==> src/rtl/toggle_event_collector.sv <==
// Purpose : gathers toggle-encoded async events per channel, counts them, and presents them one at a time in round-robin order.
// Latency : a toggleIn transition sampled at edge k is counted at edge k+SYNC_STAGES and presented (eventValid) at edge k+SYNC_STAGES+1.
// Backpressure: eventValid/eventChannel hold until eventReady; meanwhile events accumulate in saturating per-channel counters, and an overflow sets a sticky flag.
//
// Ports:
//   clk           : single clock, all state on the rising edge
//   resetN        : asynchronous active-low reset
//   toggleIn      : [CHANNELS] async toggle-encoded events (each edge = one event)
//   eventValid    : an event is presented on eventChannel
//   eventReady    : consumer accepts the presented event
//   eventChannel  : [IDW] channel index of the presented event
//   pendingAny    : some per-channel counter is nonzero (the presented event is not included)
//   overflow      : [CHANNELS] sticky lost-event flags
//   overflowClear : clears all overflow flags on the next edge
module toggle_event_collector #(
  parameter int CHANNELS    = 4,
  parameter int SYNC_STAGES = 2,
  parameter int COUNT_WIDTH = 4,
  localparam int IDW        = (CHANNELS > 1) ? $clog2(CHANNELS) : 1
) (
  input  logic                clk,
  input  logic                resetN,
  input  logic [CHANNELS-1:0] toggleIn,
  output logic                eventValid,
  input  logic                eventReady,
  output logic [IDW-1:0]      eventChannel,
  output logic                pendingAny,
  output logic [CHANNELS-1:0] overflow,
  input  logic                overflowClear
);

  typedef enum logic {
    IDLE    = 1'b0,
    PRESENT = 1'b1
  } state_t;

  localparam logic [COUNT_WIDTH-1:0] CNT_MAX = '1;
  // Reset value of the last grant: the last channel, so the first search starts at channel 0.
  localparam logic [IDW-1:0]         LAST_CH = IDW'(CHANNELS - 1);

  logic [CHANNELS-1:0]    sync_q [SYNC_STAGES];
  logic [CHANNELS-1:0]    hist_q;
  logic [CHANNELS-1:0]    detect;
  logic [COUNT_WIDTH-1:0] cnt_q [CHANNELS];
  logic [CHANNELS-1:0]    nonzero;
  logic [CHANNELS-1:0]    dec;
  logic [CHANNELS-1:0]    ovf_set;
  logic [CHANNELS-1:0]    overflow_q;

  state_t                 state_q;
  state_t                 state_d;
  logic [IDW-1:0]         chan_q;
  logic [IDW-1:0]         last_q;
  logic [IDW-1:0]         base;
  logic [IDW-1:0]         pick_hi;
  logic [IDW-1:0]         pick_lo;
  logic [IDW-1:0]         pick;
  logic                   hi_found;
  logic                   any_pending;
  logic                   accept;
  logic                   load;

  // ---------------------------------------------------------------------------
  // Synchronizer chain plus one history flop per channel. Reset clears the
  // history to 0, so a toggleIn held at 1 through reset yields exactly one event.
  // ---------------------------------------------------------------------------
  always_ff @(posedge clk or negedge resetN) begin
    if (!resetN) begin
      for (int s = 0; s < SYNC_STAGES; s++) begin
        sync_q[s] <= '0;
      end
      hist_q <= '0;
    end else begin
      sync_q[0] <= toggleIn;
      for (int s = 1; s < SYNC_STAGES; s++) begin
        sync_q[s] <= sync_q[s-1];
      end
      hist_q <= sync_q[SYNC_STAGES-1];
    end
  end

  assign detect = sync_q[SYNC_STAGES-1] ^ hist_q;

  always_comb begin
    nonzero = '0;
    for (int c = 0; c < CHANNELS; c++) begin
      nonzero[c] = (cnt_q[c] != '0);
    end
  end

  assign any_pending = |nonzero;
  assign accept      = (state_q == PRESENT) && eventReady;

  // On an accept the grant being retired becomes the new "last granted", so the
  // back-to-back search must already start after it in this same cycle.
  assign base = accept ? chan_q : last_q;

  // ---------------------------------------------------------------------------
  // Round-robin pick: the lowest pending channel above base wins; if there is none,
  // wrap to the lowest pending channel at or below base. Scanning downward
  // and overwriting leaves the lowest match in each half.
  // ---------------------------------------------------------------------------
  always_comb begin
    pick_hi  = '0;
    pick_lo  = '0;
    hi_found = 1'b0;
    for (int c = CHANNELS - 1; c >= 0; c--) begin
      if (nonzero[c]) begin
        if (c > int'(base)) begin
          pick_hi  = IDW'(c);
          hi_found = 1'b1;
        end else begin
          pick_lo  = IDW'(c);
        end
      end
    end
    pick = hi_found ? pick_hi : pick_lo;
  end

  // ---------------------------------------------------------------------------
  // Output FSM. A load reserves one event: its counter decrements on the same
  // edge as eventChannel is loaded.
  // ---------------------------------------------------------------------------
  always_comb begin
    state_d = state_q;
    load    = 1'b0;
    case (state_q)
      IDLE: begin
        if (any_pending) begin
          load    = 1'b1;
          state_d = PRESENT;
        end
      end
      PRESENT: begin
        if (eventReady) begin
          if (any_pending) begin
            load = 1'b1;
          end else begin
            state_d = IDLE;
          end
        end
      end
      default: state_d = IDLE;
    endcase
  end

  always_ff @(posedge clk or negedge resetN) begin
    if (!resetN) begin
      state_q <= IDLE;
      chan_q  <= '0;
      last_q  <= LAST_CH;
    end else begin
      state_q <= state_d;
      if (load) begin
        chan_q <= pick;
      end
      if (accept) begin
        last_q <= chan_q;
      end
    end
  end

  // ---------------------------------------------------------------------------
  // Per-channel saturating counters. A detect and a reservation on the same
  // channel in the same cycle cancel out: no change and no overflow.
  // ---------------------------------------------------------------------------
  always_comb begin
    dec     = '0;
    ovf_set = '0;
    for (int c = 0; c < CHANNELS; c++) begin
      dec[c]     = load && (pick == IDW'(c));
      ovf_set[c] = detect[c] && !dec[c] && (cnt_q[c] == CNT_MAX);
    end
  end

  always_ff @(posedge clk or negedge resetN) begin
    if (!resetN) begin
      for (int c = 0; c < CHANNELS; c++) begin
        cnt_q[c] <= '0;
      end
    end else begin
      for (int c = 0; c < CHANNELS; c++) begin
        if (detect[c] && !dec[c]) begin
          if (cnt_q[c] != CNT_MAX) begin
            cnt_q[c] <= cnt_q[c] + COUNT_WIDTH'(1);
          end
        end else if (dec[c] && !detect[c]) begin
          cnt_q[c] <= cnt_q[c] - COUNT_WIDTH'(1);
        end
      end
    end
  end

  // A new overflow in the same cycle as a clear leaves its bit set.
  always_ff @(posedge clk or negedge resetN) begin
    if (!resetN) begin
      overflow_q <= '0;
    end else begin
      overflow_q <= ovf_set | (overflow_q & ~{CHANNELS{overflowClear}});
    end
  end

  assign eventValid   = (state_q == PRESENT);
  assign eventChannel = chan_q;
  assign pendingAny   = any_pending;
  assign overflow     = overflow_q;

endmodule

==> config.mk <==
export PLATFORM = asap7
export DESIGN_NAME = toggle_event_collector
export DESIGN_NICKNAME = d
export VERILOG_FILES = /design/src/rtl/toggle_event_collector.sv
export SDC_FILE = /design/constraint.sdc
export NUM_CORES = 1
export LEC_CHECK = 0
export ABC_AREA = 1
export BUFFER_PORTS_ARGS = -buffer_cell BUFx2_ASAP7_75t_R
export CAP_MARGIN = 40
export CORE_ASPECT_RATIO = 1.5
export CORE_MARGIN = 1.5
export CORE_UTILIZATION = 45
export CORNER = WC
export DETAILED_ROUTE_END_ITERATION = 12
export GPL_TIMING_DRIVEN = 0
export HOLD_SLACK_MARGIN = 12.0
export SLEW_MARGIN = 10
export SYNTH_ARGS = -nofsm -noshare
export SYNTH_HDL_FRONTEND = slang
export SYNTH_SLANG_ARGS = --single-unit
==> constraint.sdc <==
# times in ps, capacitances in fF
create_clock -name clk -period 735 [get_ports clk]
set_input_delay 110.25 -clock clk [delete_from_list [all_inputs] [get_ports clk]]
set_output_delay 110.25 -clock clk [all_outputs]
set_load 10 [all_outputs]
* After elaboration in Yosys (flattened, before gate mapping)
Index checks and enable logic that the tools add are counted.
** Cells by class
- Multiplexer cells :: 38
- Bitwise operators :: 5
- Eq/ne operators :: 15
- $add $sub $neg :: 8
- Reductions and logical operators :: 39
- Order comparisons :: 3
** Operator list (number)
- $mux W4 :: 12
- $mux W2 :: 15
- $logic_and A1 B1 Y1 :: 17
- $add A4 B1 Y4 const B :: 4
- $eq A4 B4 Y1 const B :: 4
- $ne A4 B4 Y1 const B :: 4
- $reduce_bool A4 Y1 :: 4
- $sub A4 B1 Y4 const B :: 4
- $mux W1 :: 9
- $logic_not A1 Y1 :: 8
- $ne A2 B1 Y1 const B :: 4
- $reduce_and A2 Y1 :: 4
- $reduce_bool A2 Y1 :: 4
- $and A4 B4 Y4 :: 1
- $eq A2 B2 Y1 const B :: 2
- $gt A2 B2 Y1 const A :: 2
- $not A4 Y4 :: 1
- $or A4 B4 Y4 :: 1
- $pmux W1 S2 :: 2
- $reduce_or A4 Y1 :: 1
- $xor A4 B4 Y4 :: 1
- $eq A2 B1 Y1 const B :: 1
- $gt A1 B2 Y1 const A :: 1
- $logic_not A2 Y1 :: 1
- $not A1 Y1 :: 1
** Word-level totals
- Flip-flop bits (word level) :: 37
- Word-level logic and storage cells :: 119
- Input port bits :: 8
- Output and inout bits :: 8

* Longest topological paths before layout
Gate-level depths: netlist (run 1).
- Word-level depth :: 17
- Mapped depth :: 15
- Gate-level depth less buffers :: 14

* Worst setup path before layout (run 1)
Ideal clock, no wire load.
- Path type :: reg-to-reg
- Start point :: register chan_q[1], in the netlist eventChannel[1]
- End point :: register cnt_q[6] (netlist name)
- Data arrival time :: 593.9 ps
- Period minus slack after synthesis :: 628.1 ps
- Stages on the path, launching flop included :: 12
- Path slack :: 106.9 ps
- Data required time :: 700.8 ps
- Path buffers :: 0
- Setup time :: 34.2 ps
- Cells stage by stage :: DFFASRHQNx1 > INVx1 > OAI21x1 > OAI21x1 > OAI21x1 > INVx2 > NAND2x2 > OAI21x1 > FAx1 > XOR2x2 > NOR2x1 > XOR2x2
** On the way
- Word-level cells in the longest chain between the ends :: 16
- Elaborated cells between the ends (all ways) :: 33
- Those cells by class :: order compare: 3; eq/ne: 2; mux: 22; reduce/logical: 6
** RTL lines
- start, declared :: RTL line 52 : logic [IDW-1:0] chan_q;
- start signal, assigned :: RTL line 155 : chan_q <= pick;
- $mux W2 (*) :: RTL line 96 : assign base = accept ? chan_q : last_q;
- $gt A2 B2 Y1 :: RTL line 109 : if (c > int'(base)) begin
- $mux W2 :: RTL line 109
- $mux W2 :: RTL line 108 : if (nonzero[c]) begin
- $mux W2 :: RTL line 109
- $mux W2 :: RTL line 108
- $mux W2 :: RTL line 109
- $mux W2 (2 in series) :: RTL line 108
- $mux W2 (*) :: RTL line 117 : pick = hi_found ? pick_hi : pick_lo;
- $eq A2 B2 Y1 (*) :: RTL line 171 : dec[c] = load && (pick == IDW'(c));
- $logic_and A1 B1 Y1 (*) :: RTL line 171
- $logic_not A1 Y1 :: RTL line 183 : if (detect[c] && !dec[c]) begin
- $logic_and A1 B1 Y1 :: RTL line 183
- $ne A2 B1 Y1 (no line) or $reduce_bool A2 Y1 (tied branches)
- $reduce_and A2 Y1 (no line)
- end signal, assigned by index :: RTL line 185 : cnt_q[c] <= cnt_q[c] + COUNT_WIDTH'(1);
- end signal, assigned by index :: RTL line 188 : cnt_q[c] <= cnt_q[c] - COUNT_WIDTH'(1);
- end, declared :: RTL line 44 : logic [COUNT_WIDTH-1:0] cnt_q [CHANNELS];
Mark *: on every way between the ends. The rest lies on a longest branch, timed or not.
A chain may end at the register's enable or synchronous reset.

* Final worst setup path (run 1)
- Start point :: register state_q, in the netlist eventValid
- End point :: register cnt_q[2] (netlist name)
** On the way
- Word-level cells in the longest chain between the ends :: 17
- Elaborated cells between the ends (all ways) :: 36
- Those cells by class :: order compare: 3; eq/ne: 2; mux: 23; bitwise: 1; reduce/logical: 7
** RTL lines
- start, declared :: RTL line 50 : state_t state_q;
- start signal, assigned :: RTL line 153 : state_q <= state_d;
- $logic_and A1 B1 Y1 (*) :: RTL line 92 : assign accept = (state_q == PRESENT) && eventReady;
- $mux W2 (*) :: RTL line 96
- via base[1] :: RTL line 54 : logic [IDW-1:0] base;
- $gt A2 B2 Y1 :: RTL line 109
- $mux W2 :: RTL line 109
- $mux W2 :: RTL line 108
- $mux W2 :: RTL line 109
- $mux W2 :: RTL line 108
- $mux W2 :: RTL line 109
- $mux W2 (2 in series) :: RTL line 108
- $mux W2 (*) :: RTL line 117
- $eq A2 B2 Y1 (*) :: RTL line 171
- $logic_and A1 B1 Y1 (*) :: RTL line 171
- $logic_not A1 Y1 :: RTL line 183
- $logic_and A1 B1 Y1 :: RTL line 183
- $ne A2 B1 Y1 (no line) or $reduce_bool A2 Y1 (tied branches)
- $reduce_and A2 Y1 (no line)
The timed path passes the listed nets; every way through them passes the cells marked *.

==> metrics.md, run 1 <==
| Metric | Value |
|---|---|
| Most numerous cell in the Yosys netlist | INVx1 |
| Worst Setup Start Kind | register |
| TritonCTS Buffers | 5 |
| Share of the synthesized area in the top cell type | 0.4052 |
| Post-Route WL | 495 um |
| # fillers | 449 |
| Hold path endpoint | overflow[0] |
| Clk buf depth | 2 |
| Clock Root Buffer | BUFx2 |
| Final hold vios | 0 |
| Worst r2r src | eventValid |
| Hold path start | overflowClear |
| Clock transition at path regs | 57 ps |
| H-tree depth | 2 |
| Post-Syn Instances | 251 |
| Largest net degree at the start of global routing | 38 |
| # IOs | 16 |
| Vias in the first global route | 2,008 |
| Vias per std cell | 5.217 |
| Async S/R FF share, synth | 1.000 |
| Worst Path Required | 790 ps |
| Largest cells by area after synthesis | DFFASRHQNx1, OAI21x1, INVx1 |
| Global-route usage over all layers | 0.04759 |
| Minimum clock period after layout | 650.9 ps |
| Skew-Pair Late Insertion Delay | 81 ps |
| R2r worst-path depth | 14 |
| Synth area leader | DFFASRHQNx1 |
| Relative slew slack | 0.2209 |
| Unrepaired setup endpoints after global routing | no |
| WL/cell | 1.263 um |
| Register area share after synthesis | 0.4052 |
| PD cells | 6165 nW/um2 |
| Status | finished, final reports clean |
| Vias | 2,045 |
| HP Class | in2reg |
| Peak Freq | 1.536 GHz |
| Ant diodes | 0 |
| Die Footprint | 139.6 um2 |
| Nets | 325 |
| # rows | 39 |
| Max Cap Viol | 0 |
| Average size of a mapped cell | 0.1379 um2 |
| Hold slack | 33.54 ps |
| Share of cells above drive strength 1 | 0.2038 |
| Die X | 10.16 um |
| Port bufs | 15 |
| Final Max Slew Viols | 0 |
| CP endpoint kind | register |
| First DRT Iteration DRCs | 12 |
| GPL Wtd Cong | 0.5192 |
| HPWL after detailed placement | 396.7 um |
| Sink Count | 37 |
| Yosys cell types | 29 |
| Final antenna-violating net count | 0 |
| Core area | 75.06 um2 |
| LEAKAGE | 0.3434 uW |
| Setup Crit Path Kind | reg2reg |
| DRC | 0 |
| P&R area growth vs syn | 17.14% |
| FF+latch count, synth | 37 |
| Synth cell count leaders | INVx1, DFFASRHQNx1, NOR2x1 |
| Mapped Area | 34.61 um2 |
| Total grt overflow | 0 |
| DRT Pass-1 Iters | 3 |
| FF-to-FF End | cnt_q[2] |
| Least-Margin Pin Slew | 249.3 ps |
| # setup viols final | 0 |
| Reg-to-reg slack, setup | 84 ps |
| Total power | 250.0 uW |
| CP Max Fanout | 6 |
| Die height | 13.74 um |
| Initial Util | 0.4612 |
| Hold path depth | 2 |
| YS warnings | 1 |
| Clock Skew | 8.280 ps |
| Worst vdd ir | 1.469 mV |
| Setup TNS | 0 ps |
| CTS tree | done |
| CTS resizes | 0 |
| Critical Path AT | 706 ps |
| Most common flop cell mapped by yosys | DFFASRHQNx1 |
| Final period utilization | 0.8856 |
| First-pass GRT wire length | 875 um |
## metal layers
metal	global-route usage	wire, um
M3	0.1005	263
M5	0.01677	14
M7	0	0
M6	0	0
M4	0.01458	22
M2	0.09940	194
## kinds of logic (layout without fill, tap and decap cells)
kind of cell | count (synthesis) | after routing | synth area share
and+or+nand+nor | 81 | 81 | 0.2372
DFF | 37 | 37 | 0.4052
buffers and inverters | 62 | 89 | 0.09478
other | 1 | 37 | 0.001264
AOI/OAI and AO/OA | 50 | 50 | 0.1634
xor gates and xnor gates | 16 | 16 | 0.07456
adders and majority gates | 4 | 4 | 0.02359
## flip-flops by register name, indices dropped and copies added (netlist names)
| register | flops |
|---|---|
| hist_q | 4 |
| last_q | 2 |
| cnt_q | 16 |
| sync_q | 8 |
| overflow | 4 |
| eventValid | 1 |
| eventChannel | 2 |
## area by class of cell
type,count,area [um2],area share
inverters,58,2.726,0.06724
clock buffers,6,0.5395,0.01330
clock inverters,2,0.1604,0.003955
plain buffers,4,0.5540,0.01366
multi-input cells,151,17.26,0.4257
well taps,78,2.274,0.05609
flip-flops and latches,37,14.03,0.3459
tie cells,37,1.618,0.03991
repair buffers,19,1.385,0.03416
## power breakdown
part | internal (uW) | switching [uW] | leakage, uW
registers | 65.3 | 14.5 | 0.0918
logic | 58.4 | 85.2 | 0.241
clock network | 10.1 | 16.2 | 0.0105
total | 134 | 116 | 0.343
## worst max-delay path by stage
| stage | startpoint | end | slack [ps] | depth (start not counted) |
|---|---|---|---|---|
| finish | eventValid | cnt_q[2] | 84 | 14 |
| global route | eventValid | cnt_q[6] | 52 | 13 |
| CTS | cnt_q[4] | cnt_q[2] | 83 | 11 |
| detailed placement | eventReady | cnt_q[2] | 50 | 14 |
| global placement | eventReady | cnt_q[2] | 51 | 14 |
| floorplan | eventChannel[1] | cnt_q[6] | 107 | 11 |
## cell usage in the layout, fill, tap and decap left out, drive strengths merged, types with 2 or more instances in the layout
cell type	count
AOI21	17
NOR2	27
DFFASRHQN	37
AND3	7
BUF	29
NAND3	7
AO32	2
AND2	5
OA21	2
OAI21	24
XNOR2	2
XOR2	14
AND4	6
NOR3	3
TIEHI	37
INV	60
AO21	5
FA	4
NAND2	24
## worst max-delay path: stages (launching register included)
cell,delay (ps)
DFFASRHQNx1,115
BUFx12f,42
INVx8,13
NAND2x2,16
OAI21x1,43
NAND2x1,41
OAI21x1,33
INVx1,20
NOR2x1,28
OAI21x1,41
OAI21x1,64
FAx1,48
XNOR2x2,53
NAND2x1,14
XOR2x2,50
## metrics by stage
stage | area, um2 | instances | setup WS (ps) | util
detailed placement | 39.56 | 380 | 49.80 | 0.5270
floorplan | 36.19 | 287 | 106.9 | -
CTS | 40.26 | 388 | 82.91 | 0.5363
global placement | 39.56 | 380 | 50.56 | 0.5270
finish | 40.55 | 392 | 84.10 | 0.5402
global route | 40.55 | 392 | 51.95 | 0.5402
## what timing repair did
action | in CTS | in global routing
hold buffers | 0 | 4
endpoints found under the hold margin | 0 | 4
setup buffers | 0 | 0
Note: power is estimated with default switching activity, not from simulation.
==> inputs of run 2 (changes only) <==
- PLACE_DENSITY: default -> 0.7
==> metrics.md, run 2 (synthesis gave the netlist of run 1 again) <==
| Metric | Value |
|---|---|
| Status | finished, final reports clean |
| # rows | 39 (unchanged) |
| Clock transition at path regs | 55 ps (-2 ps) |
| Critical Path Max Stage Delay | 114 ps (about the same) |
| Setup Crit Path Kind | reg2reg |
| Worst Setup Start Kind | register |
| Register bank with the most flops | cnt_q |
| First DRT Iteration DRCs | 33 (+21) |
| Sw Share | 0.4635 (about the same) |
| Peak Freq | 1.538 GHz (+0.14%) |
| Unrepaired setup endpoints after global routing | no |
| Core area | 75.06 um2 (unchanged) |
| Post-Route WL | 485 um (-2.0%) |
| Setup TNS | 0 ps (unchanged) |
| Minimum clock period after layout | 650.0 ps (-0.8952 ps) |
| Nets | 323 (-0.62%) |
| Pint | 133.7 uW (about the same) |
| Most frequent CP cell | OAI21x1 |
| Most frequent cells in the layout | INVx1, DFFASRHQNx1, TIEHIx1, NOR2x1 |
| CP Max Fanout | 6 (unchanged) |
| P&R area growth vs syn | 16.72% |
| Worst Path Required | 788 ps (-2 ps) |
| Initial Util | 0.4612 (unchanged) |
| Total grt overflow | 0 (unchanged) |
| CP endpoint kind | register |
| First-pass GRT wire length | 859 um (-1.8%) |
| Skew-Pair Late Insertion Delay | 80 ps (-2 ps) |
| H-tree depth | 2 (unchanged) |
| Crit-path cells | BUFx12f, INVx8, NAND2x2, OAI21x1, NAND2x1, OAI21x1, INVx1, NOR2x1, OAI21x1, OAI21x1, FAx1, XNOR2x2, NAND2x1, XOR2x2 |
| Final period utilization | 0.8844 (-0.001218) |
| WL/cell | 1.244 um (-1.5%) |
| Worst r2r src | eventValid |
| Final antenna-violating net count | 0 (unchanged) |
| Die Footprint | 139.6 um2 (unchanged) |
| Relative slew slack | 0.2177 (-0.003216) |
| Vias per std cell | 5.349 (+2.5%) |
| Final worst setup slack | 85.00 ps (+0.8952 ps) |
| Share of cells above drive strength 1 | 0.1987 (-0.005104) |
| Clk buf depth | 2 (unchanged) |
| Pre-CTS setup slack | 48.19 ps (-1.610 ps) |
| Clock Skew | 8.071 ps (-0.2091 ps) |
| Largest net degree at the start of global routing | 38 (unchanged) |
| Total power | 249.8 uW (about the same) |
| Hold slack | 21.47 ps (-12.07 ps) |
| Hold path start | toggleIn[1] |
| Area after DPL | 39.56 um2 (unchanged) |
| DRC | 0 (unchanged) |
| LEAKAGE | 0.3415 uW (-0.55%) |
| Crit path max-delay family | compound AO/OA/AOI/OAI gates |
| Vias in the first global route | 2,043 (+1.7%) |
| CTS tree | done |
| R2r worst-path depth | 14 (unchanged) |
| GPL Wtd Cong | 0.5030 (-3.1%) |
| Clock Root Buffer | BUFx2 |
| Ant diodes | 0 (unchanged) |
| Clock network fraction of design power | 0.103 (-0.002) |
| Die X | 10.16 um (unchanged) |
| Comb power frac | 0.576 (about the same) |
| DRT Pass-1 Iters | 2 (-1) |
| TritonCTS Buffers | 5 (unchanged) |
| # IOs | 16 (unchanged) |
| Hold path endpoint | sync_q[5] |
| # setup viols final | 0 (unchanged) |
| Final hold vios | 0 (unchanged) |
| Largest registers | cnt_q x16, sync_q x8 |
| Post-route cell area | 40.40 um2 (-0.36%) |
| Least-Margin Pin Slew | 250.3 ps (+1.029 ps) |
| Die height | 13.74 um (unchanged) |
| Hold path depth | 1 (-1) |
| Most common cell after layout, fill and taps aside | INVx1 |
| Critical Path AT | 703 ps (-3 ps) |
| HPWL after detailed placement | 395.2 um (-0.38%) |
| Final Max Slew Viols | 0 (unchanged) |
| FF-to-FF End | cnt_q[2] |
| Setup Buffers After CTS | 0 (unchanged) |
| Max Cap Viol | 0 (unchanged) |
| Worst vdd ir | 1.531 mV (+4.2%) |
| Global-route usage over all layers | 0.04691 (-0.0006750) |
| Sequential share of power | 0.320 (about the same) |
| HP Class | in2reg |
| NetSw | 115.8 uW (about the same) |
| Reg-to-reg slack, setup | 85 ps (about the same) |
| Port bufs | 15 (unchanged) |
| Vias | 2,086 (+2.0%) |
| Max reg flops | 16 (unchanged) |
| PD cells | 6182 nW/um2 (+0.28%) |
| Sink Count | 37 (unchanged) |
| Buf/Inv on CP | 3 (unchanged) |
| Crit-path slowest cell | DFFASRHQNx1 |
-- run 2: cell count changes in the layout (fill, tap and decap cells not counted) --
cell	delta
BUFx2	-2
-- run 2: cell type report --
cell class | count | area, um2
fillers | 446 | 34.66
multi-input cells | 151 | 17.26
flip-flops and latches | 37 | 14.03
inverters | 58 | 2.726
well taps | 78 | 2.274
tie cells | 37 | 1.618
repair buffers | 17 | 1.239
plain buffers | 4 | 0.5540
clock buffers | 6 | 0.5395
clock inverters | 2 | 0.1604
-- run 2: worst register-to-register path: cells and delay by family (launching register included) --
kind / cells / stage delay, ps
AOI/OAI and AO/OA: 4 / 183
adders and majority gates: 1 / 48
buffers and inverters: 3 / 77
xor gates and xnor gates: 2 / 103
and+or+nand+nor: 4 / 99
DFF: 1 / 114
-- run 2: metal layers --
metal  GRT usage  wire, um  part of all wire  vias up
M1             -         -                 -      849
M2       0.09432       181              0.37     1169
M3        0.1000       264              0.54       54
M4       0.01667        25             0.052       14
M5       0.01706        14             0.029        0
M6             0         0                 0        0
M7             0         0                 0        -
-- run 2: worst max path at each step --
| stage | from | to | cells after the start |
|---|---|---|---|
| final | eventValid | cnt_q[2] | 14 |
| after global routing | eventValid | cnt_q[6] | 13 |
| after CTS | eventValid | cnt_q[2] | 14 |
| after detailed placement | eventReady | cnt_q[2] | 14 |
| after global placement | eventReady | cnt_q[2] | 14 |
| after floorplan | eventChannel[1] | cnt_q[6] | 11 |
-- run 2: power groups by stage --
stage	combinational [uW]	sequential (uW)	clock [uW]
floorplan	132	79.3	0
global route	152	81.4	28.2
detailed placement	144	81.6	0
global placement	144	81.3	0
finish	144	80.0	25.8
CTS	145	80.2	26.9
-- run 2: timing repair --
action | 4_1_cts | 5_1_grt
gates resized for setup | 0 | 0
hold endpoints to repair | 0 | 2
hold buffers | 0 | 2
-- run 2: per-stage QoR --
step                      instances    util
after floorplan                 287       -
after detailed placement        380  0.5270
after global routing            390  0.5383
final                           390  0.5383
after CTS                       388  0.5363
after global placement          380  0.5270
==> inputs of run 3 (changes only) <==
- SETUP_SLACK_MARGIN: default -> 30.0
- clock period: 735 -> 760 ps (I/O delays scaled with it)
==> metrics.md, run 3 (synthesis gave the netlist of run 1 again) <==
| Metric | Value |
|---|---|
| Relative slew slack | 0.2123 (-0.005402) |
| HPWL after detailed placement | 395.2 um (unchanged) |
| Hold path start | toggleIn[2] |
| WL/cell | 1.253 um (+0.72%) |
| CTS resizes | 0 (unchanged) |
| CP endpoint kind | register |
| Peak Freq | 1.538 GHz (about the same) |
| Nets | 321 (-0.62%) |
| P&R area growth vs syn | 16.30% |
| Sink Count | 37 (unchanged) |
| Setup TNS | 0 ps (unchanged) |
| Die Footprint | 139.6 um2 (unchanged) |
| Vias per std cell | 5.353 (about the same) |
| M3 routed WL | 264 um (unchanged) |
| Crit-path slowest cell | DFFASRHQNx1 |
| Final Max Slew Viols | 0 (unchanged) |
| Register bank with the most flops | cnt_q |
| Status | finished, final reports clean |
| Largest net degree at the start of global routing | 38 (unchanged) |
| Total power | 241.4 uW (-3.3%) |
| WL M2 | 182 um (+0.55%) |
| Largest registers | cnt_q x16, sync_q x8 |
| Final antenna-violating net count | 0 (unchanged) |
| Post-Layout Cell Count | 388 (-0.51%) |
| Die height | 13.74 um (unchanged) |
| Least-Margin Pin Slew | 252.1 ps (+1.729 ps) |
| Vias | 2,077 (-0.43%) |
| DRT Pass-1 Iters | 2 (unchanged) |
| Dpl cells | 380 (unchanged) |
| PD cells | 5998 nW/um2 (-3.0%) |
| GPL Wtd Cong | 0.5030 (unchanged) |
| Final hold vios | 0 (unchanged) |
| Crit-path cells | BUFx12f, INVx8, NAND2x2, OAI21x1, NAND2x1, OAI21x1, INVx1, NOR2x1, OAI21x1, OAI21x1, FAx1, XNOR2x2, NAND2x1, XOR2x2 |
| Most frequent cells in the layout | INVx1, DFFASRHQNx1, TIEHIx1, NOR2x1, OAI21x1 |
| Setup Crit Path Kind | reg2reg |
| Die X | 10.16 um (unchanged) |
| # rows | 39 (unchanged) |
| # IOs | 16 (unchanged) |
| Crit path max-delay family | compound AO/OA/AOI/OAI gates |
| Buf/Inv on CP | 3 (unchanged) |
| Share of cells above drive strength 1 | 0.1935 (-0.005170) |
| Port bufs | 15 (unchanged) |
| Max Cap Viol | 0 (unchanged) |
| Clk buf depth | 2 (unchanged) |
| Post-Route WL | 486 um (+0.21%) |
| # fillers | 446 (unchanged) |
| First-pass GRT wire length | 859 um (unchanged) |
| Vias in the first global route | 2,043 (unchanged) |
| Critical Path Max Stage Delay | 114 ps (about the same) |
| First DRT Iteration DRCs | 30 (-9.1%) |
| Most frequent CP cell | OAI21x1 |
| TritonCTS Buffers | 5 (unchanged) |
| Hold slack | 24.24 ps (+2.764 ps) |
| Total grt overflow | 0 (unchanged) |
| Minimum clock period after layout | 650.0 ps (+0.03010 ps) |
| Pre-CTS setup slack | 69.44 ps (+21.25 ps) |
| Worst vdd ir | 1.481 mV (-3.3%) |
| H-tree depth | 2 (unchanged) |
| LEAKAGE | 0.3396 uW (-0.55%) |
| DRC | 0 (unchanged) |
| # setup viols final | 0 (unchanged) |
| Max reg flops | 16 (unchanged) |
| CTS Hold Bufs | 0 (unchanged) |
| Final worst setup slack | 110.0 ps (+24.97 ps) |
| Final period utilization | 0.8553 (-0.02905) |
| Critical Path Source | eventValid |
| HP Class | in2reg |
| Worst Setup Start Kind | register |
| CTS tree | done |
| Setup Buffers After CTS | 0 (unchanged) |
| Worst r2r src | eventValid |
| M4 wire length | 24 um (-4.0%) |
| Critical Path AT | 703 ps (about the same) |
| Global-route usage over all layers | 0.04691 (unchanged) |
| Clock transition at path regs | 55 ps (about the same) |
| Top sig layer | M5 |
| Unrepaired setup endpoints after global routing | no |
| Most common cell after layout, fill and taps aside | INVx1 |
| Worst Path Required | 813 ps (+25 ps) |
| Skew-Pair Late Insertion Delay | 80 ps (about the same) |
| Core area | 75.06 um2 (unchanged) |
| Clock Skew | 8.090 ps (+0.01824 ps) |
| Initial Util | 0.4612 (unchanged) |
| Ant diodes | 0 (unchanged) |
| Clock Root Buffer | BUFx2 |
| CP Max Fanout | 6 (unchanged) |
## run 3: changes by cell type in the layout (fill, tap and decap cells not counted)
cell   previous run  this run
BUFx2            24        22
## run 3: path summary, 6_finish.rpt
path | endpoint | slack (ps) | cells after the start
min reg2reg | sync_q[2] | 66 | 1
min in group asynchronous | overflow[0] | 73 | 1
max reg2reg | cnt_q[2] | 110 | 14
max | cnt_q[2] | 110 | 14
min | sync_q[6] | 24 | 1
max in group asynchronous | last_q[0] | 573 | 1
## run 3: layout make-up
cell class	count	area, um2	area share
Timing Repair Buffer	15	1.094	0.02716
Buffer	4	0.5540	0.01376
Tie cell	37	1.618	0.04020
Sequential cell	37	14.03	0.3484
Multi-Input combinational cell	151	17.26	0.4288
Inverter	58	2.726	0.06773
Clock inverter	2	0.1604	0.003984
Clock buffer	6	0.5395	0.01340
Tap cell	78	2.274	0.05650
## run 3: layer usage
| metal | up-vias | track usage |
|---|---|---|
| M1 | 845 | - |
| M2 | 1164 | 0.09432 |
| M3 | 54 | 0.1000 |
| M4 | 14 | 0.01667 |
| M5 | 0 | 0.01706 |
| M6 | 0 | 0 |
| M7 | - | 0 |
## run 3: where the power goes
part / switching, uW / internal (uW) / leakage (uW) / total [uW]
clock: 15.3 / 9.73 / 0.0105 / 25.0
sequential: 14.1 / 63.2 / 0.0918 / 77.4
combinational: 82.6 / 56.2 / 0.237 / 139
total: 112 / 129 / 0.340 / 241
## run 3: metrics by stage
stage	area (um2)	util
floorplan	36.19	-
global placement	39.56	0.5270
detailed placement	39.56	0.5270
CTS	40.26	0.5363
global route	40.26	0.5363
finish	40.26	0.5363
